### src/rtl/alu_cmd_seq.sv
// Command sequencer in front of a four-class ALU: issue, wait for a matching flag, return result.
// Optional statistics counters are enabled with macro ALU_CMD_SEQ_STATS_EN.
module alu_cmd_seq #(
  parameter int A_WIDTH = 16,
  parameter int B_WIDTH = 16,
  parameter int TIMEOUT = 4
) (
  input  logic                       CLK,
  input  logic                       rst,
  input  logic                       cmd_valid,
  output logic                       cmd_ready,
  input  logic [3:0]                 cmd_func,
  input  logic [A_WIDTH-1:0]         cmd_a,
  input  logic [B_WIDTH-1:0]         cmd_b,
  output logic [A_WIDTH-1:0]         ALU_A,
  output logic [B_WIDTH-1:0]         ALU_B,
  output logic [3:0]                 ALU_FUNC,
  input  logic [A_WIDTH+B_WIDTH-1:0] Arith_OUT,
  input  logic [A_WIDTH+B_WIDTH-1:0] Logic_OUT,
  input  logic [A_WIDTH+B_WIDTH-1:0] CMP_OUT,
  input  logic [A_WIDTH+B_WIDTH-1:0] Shift_OUT,
  input  logic                       Carry_OUT,
  input  logic                       Arith_Flag,
  input  logic                       Logic_Flag,
  input  logic                       CMP_Flag,
  input  logic                       Shift_Flag,
  output logic                       res_valid,
  input  logic                       res_ready,
  output logic [A_WIDTH+B_WIDTH-1:0] res_data,
  output logic                       res_carry,
  output logic [1:0]                 res_class,
  output logic                       res_err,
  output logic [15:0]                op_count,
  output logic [7:0]                 err_count
);

  localparam int RW = A_WIDTH + B_WIDTH;
  localparam int CW = $clog2(TIMEOUT + 1);

  typedef enum logic [1:0] {
    S_IDLE,
    S_WAIT,
    S_DONE
  } state_t;

  state_t            r_state;
  logic              r_cmd_ready;
  logic [A_WIDTH-1:0] r_alu_a;
  logic [B_WIDTH-1:0] r_alu_b;
  logic [3:0]        r_alu_func;
  logic [1:0]        r_cls;
  logic              r_dz;
  logic [CW-1:0]     r_wait_cnt;
  logic              r_res_valid;
  logic [RW-1:0]     r_res_data;
  logic              r_res_carry;
  logic [1:0]        r_res_class;
  logic              r_res_err;

  logic [3:0]        w_flags;
  logic [3:0]        w_exp;
  logic              w_hit;
  logic              w_last;
  logic              w_ok;
  logic              w_fin;
  logic              w_dz;
  logic [RW-1:0]     w_sel;

  assign w_flags = {Arith_Flag, Logic_Flag, CMP_Flag, Shift_Flag};
  assign w_exp   = 4'b1000 >> r_cls;
  // First WAIT cycle (count 0) may see the previous op's flags.
  assign w_hit   = (w_flags == w_exp) && (r_wait_cnt != '0);
  assign w_last  = (r_wait_cnt == CW'(TIMEOUT - 1));
  assign w_ok    = !r_dz && w_hit;
  assign w_fin   = r_dz || w_hit || w_last;
  assign w_dz    = (cmd_func == 4'b0011) && (cmd_b == '0);

  always_comb begin
    w_sel = Arith_OUT;
    unique case (r_cls)
      2'd0: w_sel = Arith_OUT;
      2'd1: w_sel = Logic_OUT;
      2'd2: w_sel = CMP_OUT;
      2'd3: w_sel = Shift_OUT;
      default: w_sel = Arith_OUT;
    endcase
  end

  always_ff @(posedge CLK) begin
    if (rst) begin
      r_state     <= S_IDLE;
      r_cmd_ready <= 1'b1;
      r_alu_a     <= '0;
      r_alu_b     <= '0;
      r_alu_func  <= '0;
      r_cls       <= '0;
      r_dz        <= 1'b0;
      r_wait_cnt  <= '0;
      r_res_valid <= 1'b0;
      r_res_data  <= '0;
      r_res_carry <= 1'b0;
      r_res_class <= '0;
      r_res_err   <= 1'b0;
    end else begin
      unique case (r_state)
        S_IDLE: begin
          if (cmd_valid && r_cmd_ready) begin
            r_cmd_ready <= 1'b0;
            r_wait_cnt  <= '0;
            r_cls       <= cmd_func[3:2];
            r_dz        <= w_dz;
            r_state     <= S_WAIT;
            if (!w_dz) begin
              r_alu_a    <= cmd_a;
              r_alu_b    <= cmd_b;
              r_alu_func <= cmd_func;
            end
          end
        end
        S_WAIT: begin
          if (w_fin) begin
            r_state     <= S_DONE;
            r_res_valid <= 1'b1;
            r_res_err   <= !w_ok;
            r_res_data  <= w_ok ? w_sel : '0;
            r_res_carry <= w_ok && (r_cls == 2'd0) && Carry_OUT;
            r_res_class <= r_cls;
          end else begin
            r_wait_cnt <= r_wait_cnt + 1'b1;
          end
        end
        S_DONE: begin
          if (res_ready) begin
            r_res_valid <= 1'b0;
            r_cmd_ready <= 1'b1;
            r_state     <= S_IDLE;
          end
        end
        default: begin
          r_state     <= S_IDLE;
          r_cmd_ready <= 1'b1;
          r_res_valid <= 1'b0;
        end
      endcase
    end
  end

  assign cmd_ready = r_cmd_ready;
  assign ALU_A     = r_alu_a;
  assign ALU_B     = r_alu_b;
  assign ALU_FUNC  = r_alu_func;
  assign res_valid = r_res_valid;
  assign res_data  = r_res_data;
  assign res_carry = r_res_carry;
  assign res_class = r_res_class;
  assign res_err   = r_res_err;

`ifdef ALU_CMD_SEQ_STATS_EN
  logic [15:0] r_op_cnt;
  logic [7:0]  r_err_cnt;

  always_ff @(posedge CLK) begin
    if (rst) begin
      r_op_cnt  <= '0;
      r_err_cnt <= '0;
    end else if (r_state == S_DONE && res_ready) begin
      if (r_op_cnt != 16'hFFFF) r_op_cnt <= r_op_cnt + 16'd1;
      if (r_res_err && r_err_cnt != 8'hFF) r_err_cnt <= r_err_cnt + 8'd1;
    end
  end

  assign op_count  = r_op_cnt;
  assign err_count = r_err_cnt;
`else
  assign op_count  = '0;
  assign err_count = '0;
`endif

endmodule

### config.mk
export PLATFORM = asap7
export DESIGN_NAME = alu_cmd_seq
export DESIGN_NICKNAME = d
export VERILOG_FILES = /design/src/rtl/alu_cmd_seq.sv
export SDC_FILE = /design/constraint.sdc
export NUM_CORES = 1
export LEC_CHECK = 0
export ABC_AREA = 1
export ABC_CLOCK_PERIOD_IN_PS = 410
export BUFFER_PORTS_ARGS = -buffer_cell BUFx4_ASAP7_75t_R
export CELL_PAD_IN_SITES_DETAIL_PLACEMENT = 1
export CELL_PAD_IN_SITES_GLOBAL_PLACEMENT = 1
export CORE_ASPECT_RATIO = 0.9
export CORE_MARGIN = 2.5
export CORE_UTILIZATION = 38
export CORNER = BC
export DETAILED_ROUTE_END_ITERATION = 7
export HOLD_SLACK_MARGIN = 2.0
export PLACE_DENSITY_LB_ADDON = 0.25
export SLEW_MARGIN = 20
export SYNTH_ARGS = -nofsm -noshare
export SYNTH_HDL_FRONTEND = slang
export SYNTH_SLANG_ARGS = --single-unit
### constraint.sdc
# times in ps, capacitances in fF
create_clock -name CLK -period 410 [get_ports CLK]
set_input_delay 82 -clock CLK [delete_from_list [all_inputs] [get_ports CLK]]
set_output_delay 82 -clock CLK [all_outputs]
set_load 1 [all_outputs]
Word level (Yosys, flattened, before mapping). Index checks and enable logic that the tools add are counted.

RAM bits: 0. Word-level logic and storage cells: 67. Register bits: 82. Memory bits (read-only): 0. Latch bits: 0. Memories kept: 0.

Magnitude comparators: 0. Reductions and logical operators: 22. Equal/unequal tests: 12. Multipliers: 0. Bitwise logic cells: 3. Add/subtract/negate cells: 1. Divide/modulo/power cells: 0. Multiplexer cells: 15. Shifts and indexed selects: 1.

Operators with widths (count): 32-bit case mux with 4 select lines (1); 32-bit two-way mux (1); 16-bit zero test (1); 3-bit AND reduction (5); 2-bit != test (second input constant) (4); 2-bit equality test (second input constant) (3); 1-bit logical AND (6); 2-bit two-way mux (3); 3-bit two-way mux (2); 1-bit case mux with 3 select lines (2); 2-bit case mux with 3 select lines (1); 3-bit case mux with 2 select lines (1); 2-bit by 1-bit equality test with 1-bit output (second input constant) (2); 4-bit by 2-bit equality test with 1-bit output (second input constant) (1); 4-bit equality test (1); 2-bit zero test (2); 1-bit two-way mux (4); 2-bit AND reduction (2); 4-bit by 2-bit right shift with 4-bit output (first input constant) (1); 3-bit by 1-bit adder with 3-bit output (second input constant) (1); 3-bit by 2-bit equality test with 1-bit output (second input constant) (1); 1-bit NOT (3); 3-bit nonzero test (1); 1-bit zero test (2); 2 further kinds (3).

Longest topological paths before layout. Gate-level depths: netlist of the first run.

Word-level depth: 7. Gate-level depth with buffers: 10. Gate-level depth less buffers: 8.

Worst setup path before layout of the first run. Ideal clock, no wire load.

Path type: input-to-reg. From: in cmd_b[12]. To: reg r_alu_a[3], in the netlist ALU_A[3]. Data arrival time: 210.3 ps. Setup slack: 184.4 ps. Path buffers: 1. Cell stages on the path: 7. Data required time: 394.7 ps. Path through: OR4x1 -> NOR2x1 -> NAND2x1 -> OAI21x1 -> BUFx3 -> NOR2x1 -> NOR2x1.

Cells in the longest elaborated chain, start to end: 4.

Ends and longest elaborated chain: start: declaration (RTL line 14) `input logic [B_WIDTH-1:0] cmd_b,`; 16-bit zero test (RTL line 76) `assign w_dz = (cmd_func == 4'b0011) && (cmd_b == '0);`; 1-bit logical AND (RTL line 76); 1-bit NOT (no source line); 3-bit AND reduction (no source line); end signal: assignment (RTL line 114) `r_alu_a <= cmd_a;`; end: declaration (RTL line 48) `logic [A_WIDTH-1:0] r_alu_a;`.

No other way between the ends. A chain may end at the register's enable or synchronous reset.

Final worst setup path of the first run.
From: reg r_cls[1]. To: reg r_res_data[11], in the netlist res_data[11].

Cells in the longest elaborated chain, start to end: 6. Elaborated cells between the ends (all ways): 13.

Ends and longest elaborated chain: start: declaration (RTL line 51) `logic [1:0] r_cls;`; start signal: assignment (RTL line 110) `r_cls <= cmd_func[3:2];`; 4-bit by 2-bit right shift with 4-bit output (RTL line 70) `assign w_exp = 4'b1000 >> r_cls;`; 4-bit equality test (RTL line 72) `assign w_hit = (w_flags == w_exp) && (r_wait_cnt != '0);`; 1-bit logical AND (RTL line 72); 1-bit logical OR (2 in series) (RTL line 75) `assign w_fin = r_dz || w_hit || w_last;`; 2-bit AND reduction (no source line); end signal: assignment (RTL line 125) `r_res_data <= w_ok ? w_sel : '0;`; end: declaration (RTL line 55) `logic [RW-1:0] r_res_data;`.

Several ways; a longest one is shown, not always the timed one.

==> summary.md, run 1 <==
| Metric | Value |
|---|---|
| Post-route ant nets | `0` |
| Routed len/inst | `2.63 um` |
| Top FF cell, synth | `DFFHQNx1` |
| Synth top cells by count | `90 x INVx1, 87 x NOR2x1, 82 x DFFHQNx1, 77 x OAI21x1` |
| Global Route Usage Sum | `8.41%` |
| Synth Instances | `657` |
| Fillcell total | `1477` |
| Sw Pwr | `307 uW` |
| ANT cells | `0` |
| Sw Share | `32.6%` |
| Endpoints failing hold | `0` |
| Startpoint Class | `register` |
| Wire length on M4 | `336 um` |
| Ys Warns | `1` |
| Drt pass-1 iters | `4` |
| Top routing layer in use | `M5` |
| RSZ-0062 raised after global routing | `false` |
| HPWL after DPL | `2.15 mm` |
| Power Total | `941 uW` |
| Final instance area | `102 sq um` |
| Vias | `6307` |
| Initial Utilization | `39.1%` |
| Worst VDD drop | `3.28 mV` |
| Int Power | `634 uW` |
| Max-cap viol count | `0` |
| Post-synth top area share | `32.0%` |
| Congestion Overflow GR | `0` |
| CTS resizes | `0` |
| Logic pwr share | `36.2%` |
| CP endpoint kind | `register` |
| Synth area leaders | `DFFHQNx1 32%, OAI21x1 12%, NOR2x1 10%, AOI21x1 6.6%, AND3x1 6.1%` |
| Number of global-route vias before repair | `6589` |
| DRC | `0` |
| Detailed Route Iter0 Violations | `103` |
| Setup tns final | `0 ps` |
| H-tree levels | `3` |
| Mapped Area | `74.8 sq um` |
| Clk Latency, worst-skew pair | `49 ps` |
| # IOs | `271` |
| Share of layout cells above drive strength 1 | `36.4%` |
| Placement-stage cell area | `99.5 sq um` |
| Fraction of registers with async set/reset | `0%` |
| Area leader, netlist | `DFFHQNx1` |
| # clock sinks | `82` |
| Clock Skew | `3.45 ps` |
| Required @ worst endpoint | `447 ps` |
| Gpl congestion | `0.553` |
| PortBufs | `246` |
| Setup bufs post-CTS | `0` |
| Row cnt | `48` |
| Number of vias per cell | `6.43` |
| Sequential share of power | `37.3%` |
| Critical path class | `reg2reg` |
| Most frequent cell after synthesis | `INVx1` |
| Seq cells post-synth | `82` |
| Register Area | `23.9 sq um` |
| Critical Path AT | `340 ps` |
| Final Setup Violations | `0` |
| Total die area | `362 sq um` |
| Fin crit share | `74.0%` |
| Sequential-to-total area share from yosys stat | `32.0%` |
| First-pass GRT wire length | `3.78 mm` |
| Num CTS Buffers | `9` |
| Chip width | `19.8 um` |
| Worst rel slew slack | `50.0%` |
| Clock tree buffer depth | `2` |
| Die Y | `18.3 um` |
| Footprint of the multi-input gates | `41.5 sq um` |
| M2 WL | `819 um` |
| Drt total wl | `2.58 mm` |
| Maximum clock frequency | `3290 MHz` |
| Mean Syn Cell Area | `0.114 sq um` |
| Worst-Margin Slew | `160 ps` |
| Leakage | `66.4 nW` |
| Pins Over Slew Limit | `0` |
| Syn-to-layout area delta | `36.3%` |
| Synth cell types | `22` |
| Worst hold path type | `reg2reg` |
| Clock power share | `26.5%` |
| PwrDens | `9230 nW/um^2` |
| Minimum clock period | `304 ps` |
| Fin nets | `1053` |
| CTS Hold Bufs | `0` |
| Root Buffer | `BUFx4` |
| Core area | `191 sq um` |
| CTS tree | `built` |
| Outcome | `finished clean` |
| Clock-pin slew on the worst setup and hold paths | `22 ps` |
| Crit-path max FO | `47` |
| M3 WL | `1.09 mm` |
| Largest net degree at the start of global routing | `48` |
[worst paths after layout]
path | startpoint | endpoint | slack (ps) | cells after the start
max | r_cls[1] | res_data[11] | 106 | 9
min | cmd_ready | cmd_ready | 37 | 1
max reg2reg | r_cls[1] | res_data[11] | 106 | 9
min reg2reg | cmd_ready | cmd_ready | 37 | 1
[cell usage in the layout, fill, tap and decap left out, types with 2 or more instances in the layout]
| cell | instances |
|---|---|
| TIELOx1 | 24 |
| OA21x2 | 6 |
| OR4x1 | 15 |
| INVx3 | 3 |
| BUFx24 | 2 |
| INVx1 | 89 |
| BUFx3 | 10 |
| AO22x1 | 27 |
| NOR2x1 | 87 |
| AO21x1 | 18 |
| OAI21x1 | 77 |
| OR2x2 | 22 |
| DFFHQNx1 | 82 |
| NAND2x1 | 47 |
| AND3x1 | 52 |
| AOI21x1 | 42 |
| BUFx6f | 2 |
| BUFx4 | 255 |
| AND2x2 | 18 |
[state kept, by name, indices dropped and copies added, names as in the netlist]
| register | flops |
|---|---|
| ALU_FUNC | 4 |
| r_wait_cnt | 3 |
| res_carry | 1 |
| r_cls | 2 |
| res_class | 2 |
| res_err | 1 |
| ALU_A | 16 |
| res_valid | 1 |
| r_dz | 1 |
| r_state | 2 |
| res_data | 32 |
| ALU_B | 16 |
| cmd_ready | 1 |
[per-stage QoR]
stage                     utilization, %  hold WS (ps)  std cells  setup WS [ps]
after floorplan                        -          34.0        680            184
after global placement              52.1          35.0        965            119
after detailed placement            52.1          36.6        965            114
after CTS                           53.4          37.8        981            113
after global routing                53.4          39.5        981           99.6
final                               53.4          37.1        981            106
[worst max-delay path, stage by stage (launching register included)]
cell and delay (ps):
DFFHQNx1 40, BUFx3 39, NAND2x1 27, NAND2x1 9
NAND2x1 10, NOR2x1 12, AOI21x1 54, BUFx3 47
OAI21x1 14, AOI21x1 10
[power by group through the flow]
| stage | Sequential [mW] | Clock, mW | Combinational [mW] |
|---|---|---|---|
| 2_1_floorplan | 0.361 | 0 | 0.234 |
| 3_3_place_gp | 0.363 | 0 | 0.337 |
| 3_5_place_dp | 0.363 | 0 | 0.342 |
| 4_1_cts | 0.351 | 0.253 | 0.343 |
| 5_1_grt | 0.352 | 0.263 | 0.357 |
| 6_report | 0.351 | 0.250 | 0.340 |
[per-layer routing]
metal / up-vias / track usage (%)
M7: - / 0
M6: 0 / 0
M5: 0 / 6.39
M4: 187 / 5.83
M3: 394 / 15.1
M2: 3206 / 14.5
M1: 2520 / -
[cell families (layout without fill, tap and decap cells)]
kind of cell | Yosys count | in the layout | share of synthesized area (%)
other | 1 | 24 | 0.0585
DFF | 82 | 82 | 32.0
buffers and inverters | 159 | 364 | 12.5
and+or+nand+nor | 244 | 244 | 29.0
AOI/OAI and AO/OA | 171 | 171 | 26.5
[cell type report]
| class | instances | share of cell area [%] |
|---|---|---|
| clock inverters | 5 | 0.672 |
| flip-flops and latches | 82 | 23.5 |
| repair buffers | 258 | 25.8 |
| tie cells | 24 | 1.03 |
| well taps | 96 | 2.75 |
| inverters | 90 | 3.88 |
| multi-input cells | 415 | 40.7 |
| clock buffers | 11 | 1.76 |
(Power assumes the default switching activity.)
==> inputs of run 2 (changes only) <==
Settings changed: ABC_CLOCK_PERIOD_IN_PS 410 to 310, CORE_UTILIZATION 38 to 36.
Clock period 410 ps to 310 ps, I/O delays scaled along.
==> summary.md, run 2 (synthesized netlist as in run 1, its figures left out) <==
| Metric | Value |
|---|---|
| Vias | `6428 (+1.9%)` |
| Worst-Margin Slew | `131 ps (-28.8 ps)` |
| H-tree levels | `3 (unchanged)` |
| Critical Path AT | `304 ps (-36 ps)` |
| Sequential share of power | `38.1% (+0.8 points)` |
| Bufs and invs on worst path | `2 (unchanged)` |
| Setup bufs post-CTS | `0 (unchanged)` |
| Wire length on M4 | `354 um (+5.4%)` |
| Worst VDD drop | `4.62 mV (+41%)` |
| PortBufs | `246 (unchanged)` |
| FF-to-FF setup slack | `44 ps (-63 ps)` |
| Die Y | `18.7 um (+2.0%)` |
| Crit-path cells | `BUFx6f > AND2x2 > NOR2x1 > NOR2x1 > AOI21x1 > BUFx3 > OAI21x1 > AOI21x1` |
| Fin nets | `1057 (+0.38%)` |
| Max-cap viol count | `0 (unchanged)` |
| Routed len/inst | `2.68 um (+1.9%)` |
| Number of vias per cell | `6.51 (+1.3%)` |
| ANT cells | `0 (unchanged)` |
| Most frequent cells in the layout | `255 x BUFx4, 89 x INVx1, 87 x NOR2x1` |
| Row cnt | `49 (+2.1%)` |
| CTS tree | `built` |
| Final Setup Violations | `0 (unchanged)` |
| Crit-path max FO | `47 (unchanged)` |
| Clock-pin slew on the worst setup and hold paths | `23 ps (about the same)` |
| Startpoint Class | `register` |
| Post-route ant nets | `0 (unchanged)` |
| Clock power share | `24.9% (-1.6 points)` |
| CP max stage cell | `DFFHQNx1` |
| # clock sinks | `82 (unchanged)` |
| CTS resizes | `0 (unchanged)` |
| Required @ worst endpoint | `348 ps (-98 ps)` |
| Leakage | `66.6 nW (+0.28%)` |
| First-pass GRT wire length | `3.85 mm (+2.0%)` |
| DRC | `0 (unchanged)` |
| Worst hold path type | `in2reg` |
| Critical path class | `reg2reg` |
| Sw Share | `34.2% (+1.6 points)` |
| Largest delay share family, worst path | `buffers and inverters` |
| PwrDens | `12000 nW/um^2 (+30%)` |
| RSZ-0062 raised after global routing | `false` |
| Clock Skew | `4.20 ps (+0.751 ps)` |
| Root Buffer | `BUFx4` |
| Share of layout cells above drive strength 1 | `36.7% (+0.29 points)` |
| Outcome | `finished clean` |
| Detailed Route Iter0 Violations | `73 (-29%)` |
| Clock tree buffer depth | `2 (unchanged)` |
| Largest net degree at the start of global routing | `48 (unchanged)` |
| Drt pass-1 iters | `4 (unchanged)` |
| Syn-to-layout area delta | `36.4% (about the same)` |
| CP endpoint kind | `register` |
| Maximum clock frequency | `3760 MHz (+14%)` |
| Global Route Usage Sum | `8.33% (-0.081 points)` |
| Sw Pwr | `416 uW (+36%)` |
| CTS Hold Bufs | `0 (unchanged)` |
| Setup tns final | `0 ps (unchanged)` |
| Setup crit start | `r_cls[1]` |
| Endpoints failing hold | `0 (unchanged)` |
| Gpl congestion | `0.564 (+2.0%)` |
| Placement-stage cell area | `99.9 sq um (+0.47%)` |
| Drt total wl | `2.64 mm (+2.5%)` |
| Number of global-route vias before repair | `6749 (+2.4%)` |
| Pins Over Slew Limit | `0 (unchanged)` |
| HPWL after DPL | `2.21 mm (+2.8%)` |
| Fin crit share | `85.8% (+12 points)` |
| Max reg flops | `32 (unchanged)` |
| Worst rel slew slack | `59.0% (+9.0 points)` |
| Commonest non-fill, non-tap cell in the layout | `BUFx4` |
| Minimum clock period | `266 ps (-37.4 ps)` |
| Num CTS Buffers | `9 (unchanged)` |
| Initial Utilization | `37.4% (-1.8 points)` |
| M3 WL | `1.07 mm (-2.5%)` |
| # IOs | `271 (unchanged)` |
| Int Power | `803 uW (+27%)` |
| Crit path largest cell delay | `43 ps (-11 ps)` |
| Fillcell total | `1475 (-0.14%)` |
| Logic pwr share | `37.1% (+0.9 points)` |
| Congestion Overflow GR | `0 (unchanged)` |
| Final instance area | `102 sq um (about the same)` |
| Clk Latency, worst-skew pair | `50 ps (about the same)` |
| Core area | `200 sq um (+4.7%)` |
| Reg-to-Reg Start | `r_cls[1]` |
| Total die area | `377 sq um (+4.1%)` |
| M2 WL | `834 um (+1.8%)` |
| Hold path start | `rst` |
| Chip width | `20.2 um (+2.0%)` |
run 2: power groups by stage:
stage,combinational [mW],clock [mW],sequential (mW)
floorplan,0.310,0,0.477
global placement,0.449,0,0.480
detailed placement,0.455,0,0.481
CTS,0.456,0.308,0.464
global route,0.474,0.318,0.466
finish,0.452,0.303,0.464
run 2: worst paths after layout:
check,endpoint,cells past startpoint
setup / recovery,res_data[22],8
hold / removal,res_data[2],2
setup reg to reg,res_data[22],8
hold reg to reg,cmd_ready,1
run 2: worst reg2reg max path, stage by stage (launching register included):
cell      delay, ps
DFFHQNx1         43
BUFx6f           24
AND2x2           50
NOR2x1           11
NOR2x1           12
AOI21x1          19
BUFx3            42
OAI21x1          42
AOI21x1          11
run 2: per-stage QoR:
stage | hold slack, ps | cells | total power [mW] | util [%] | worst slack (ps)
2_1_floorplan | 34.0 | 680 | 0.787 | - | 104
3_3_place_gp | 35.0 | 971 | 0.929 | 50.0 | 65.2
3_5_place_dp | 35.4 | 971 | 0.936 | 50.0 | 60.7
4_1_cts | 25.8 | 987 | 1.23 | 51.0 | 59.6
5_1_grt | 24.9 | 987 | 1.26 | 51.0 | 39.3
6_report | 27.8 | 987 | 1.22 | 51.0 | 43.9
run 2: area by class of cell:
type / instances / area, sq um / share of cell area (%)
multi-input combinational: 415 / 41.5 / 40.7
sequential: 82 / 23.9 / 23.4
clock inverter: 6 / 0.671 / 0.658
tap: 98 / 2.86 / 2.80
tie: 24 / 1.05 / 1.03
clock buffer: 10 / 1.36 / 1.33
timing repair buffer: 262 / 26.7 / 26.2
inverter: 90 / 3.95 / 3.87
run 2: routing by layer:
metal	up-vias	share of wire (%)	GRT usage [%]
M1	2528	-	-
M2	3273	32	14.4
M3	434	40	14.7
M4	193	13	5.56
M5	0	15	7.01
M6	0	0	0
M7	-	0	0
==> inputs of run 3 (changes only) <==
Settings changed: ABC_CLOCK_PERIOD_IN_PS 310 to 250.
Clock period 310 ps to 250 ps, I/O delays scaled along.
==> summary.md, run 3 (synthesized netlist as in run 1, its figures left out) <==
| Metric | Value |
|---|---|
| Outcome | `finished clean` |
| CP endpoint kind | `register` |
| Most frequent cells in the layout | `255 x BUFx4, 89 x INVx1, 87 x NOR2x1` |
| Critical path class | `reg2reg` |
| RR Endpoint | `res_data[2]` |
| Reg-to-Reg Start | `r_cls[1]` |
| Max-cap viol count | `0 (unchanged)` |
| Endpoints failing hold | `0 (unchanged)` |
| Clock-pin slew on the worst setup and hold paths | `21 ps (about the same)` |
| Final Setup Violations | `0 (unchanged)` |
| Critical Path AT | `270 ps (-34 ps)` |
| GR Layer Usage M2 | `14.8% (+0.38 points)` |
| Worst VDD drop | `4.25 mV (-7.9%)` |
| CTS resizes | `0 (unchanged)` |
| Pins Over Slew Limit | `0 (unchanged)` |
| Maximum clock frequency | `4280 MHz (+14%)` |
| Detailed Route Iter0 Violations | `111 (+52%)` |
| Most used routing layer | `M2` |
| Core area | `200 sq um (unchanged)` |
| Drt total wl | `2.64 mm (about the same)` |
| ANT cells | `0 (unchanged)` |
| M2 WL | `842 um (+0.96%)` |
| M4 Resource Use GR | `5.23% (-0.33 points)` |
| Setup tns final | `0 ps (unchanged)` |
| Syn-to-layout area delta | `37.5%` |
| FF-to-FF setup slack | `16 ps (-28 ps)` |
| Power Total | `1.48 mW (+21%)` |
| Wire length on M4 | `339 um (-4.2%)` |
| Die Y | `18.7 um (unchanged)` |
| Max reg flops | `32 (unchanged)` |
| Worst rel slew slack | `51.2% (-7.7 points)` |
| R2R depth | `8 (unchanged)` |
| Vias | `6427 (-0.016%)` |
| HPWL after DPL | `2.25 mm (+1.5%)` |
| Hold depth | `3 (+1)` |
| M3 WL | `1.06 mm (-0.66%)` |
| Startpoint Class | `register` |
| Fin nets | `1064 (+0.66%)` |
| Leakage | `67.5 nW (+1.4%)` |
| PortBufs | `246 (unchanged)` |
| Required @ worst endpoint | `287 ps (-61 ps)` |
| Root Buffer | `BUFx4` |
| Routed len/inst | `2.66 um (-0.74%)` |
| Crit-path most repeated cell | `NOR2x1` |
| Bufs and invs on worst path | `2 (unchanged)` |
| PwrDens | `14400 nW/um^2 (+20%)` |
| Grt M3 use | `14.4% (-0.27 points)` |
| DRC | `0 (unchanged)` |
| Share of layout cells above drive strength 1 | `37.2% (+0.49 points)` |
| Num CTS Buffers | `9 (unchanged)` |
| Chip width | `20.2 um (unchanged)` |
| Setup bufs post-CTS | `0 (unchanged)` |
| # clock sinks | `82 (unchanged)` |
| Final core occ | `51.4% (+0.44 points)` |
| Drt pass-1 iters | `3 (-1)` |
| Gpl congestion | `0.575 (+1.9%)` |
| Largest net degree at the start of global routing | `41 (-15%)` |
| Hold path start | `cmd_a[9]` |
| Initial Utilization | `37.4% (unchanged)` |
| Worst hold path type | `in2reg` |
| Number of vias per cell | `6.47 (-0.72%)` |
| Clk Latency, worst-skew pair | `49 ps (-2 ps)` |
| Commonest non-fill, non-tap cell in the layout | `BUFx4` |
| Fin crit share | `93.5% (+7.6 points)` |
| Clock tree buffer depth | `2 (unchanged)` |
| Total die area | `377 sq um (unchanged)` |
| Global Route Usage Sum | `8.36% (+0.024 points)` |
| Worst-Margin Slew | `156 ps (+24.8 ps)` |
| Crit-path cells | `INVx1 > NOR2x1 > NOR2x1 > NOR2x1 > AOI21x1 > BUFx3 > OAI21x1 > AOI21x1` |
| CP max stage cell | `DFFHQNx1` |
| CTS Hold Bufs | `0 (unchanged)` |
| Post-route ant nets | `0 (unchanged)` |
| # IOs | `271 (unchanged)` |
| H-tree levels | `3 (unchanged)` |
| CTS tree | `built` |
| Number of global-route vias before repair | `6657 (-1.4%)` |
| Crit-path max FO | `22 (-53%)` |
| Clock Skew | `3.12 ps (-1.08 ps)` |
| Minimum clock period | `234 ps (-32.5 ps)` |
| Hold Path End | `ALU_A[9]` |
| Largest delay share family, worst path | `flip-flops` |
| Crit path largest cell delay | `69 ps (+26 ps)` |
| First-pass GRT wire length | `3.86 mm (+0.21%)` |
| Row cnt | `49 (unchanged)` |
| RSZ-0062 raised after global routing | `false` |
| Congestion Overflow GR | `0 (unchanged)` |
-- run 3: metrics by stage --
stage / hold WS [ps] / worst slack, ps / instances / cell area (sq um)
2_1_floorplan: 34.0 / 52.0 / 680 / 75.8
3_3_place_gp: 35.0 / 25.2 / 978 / 101
3_5_place_dp: 35.3 / 22.9 / 978 / 101
4_1_cts: 16.6 / 17.7 / 994 / 103
5_1_grt: 14.6 / 7.29 / 994 / 103
6_report: 18.5 / 16.3 / 994 / 103
-- run 3: cell type report --
class,instances,area (sq um)
tie,24,1.05
multi-input combinational,415,41.5
tap,98,2.86
fill,1497,97.2
clock inverter,6,0.787
inverter,90,3.95
sequential,82,23.9
timing repair buffer,269,27.6
clock buffer,10,1.15
-- run 3: worst max path at each step --
stage	startpoint	to	slack, ps	depth (start not counted)
after global routing	r_cls[1]	res_data[4]	7	8
after global placement	r_cls[1]	res_data[8]	25	6
after floorplan	r_cls[1]	r_wait_cnt[0]	52	9
after CTS	r_cls[1]	res_data[4]	18	8
after detailed placement	r_cls[1]	res_data[3]	23	6
final	r_cls[1]	res_data[2]	16	8
-- run 3: worst min-delay path, cell delays in order --
cell and delay, ps:
BUFx4 16, NOR2x1 8, NOR2x1 8
-- run 3: metal layers --
| layer | up-vias | part of all wire [%] |
|---|---|---|
| M7 | - | 0 |
| M6 | 0 | 0 |
| M5 | 0 | 15 |
| M4 | 193 | 13 |
| M3 | 447 | 40 |
| M2 | 3245 | 32 |
| M1 | 2542 | - |
-- run 3: power breakdown --
part           internal [mW]  switching [mW]  leakage (nW)
logic                  0.284           0.285          52.8
registers              0.556          0.0192          13.4
clock network          0.132           0.200          1.37
total                  0.972           0.504          67.5
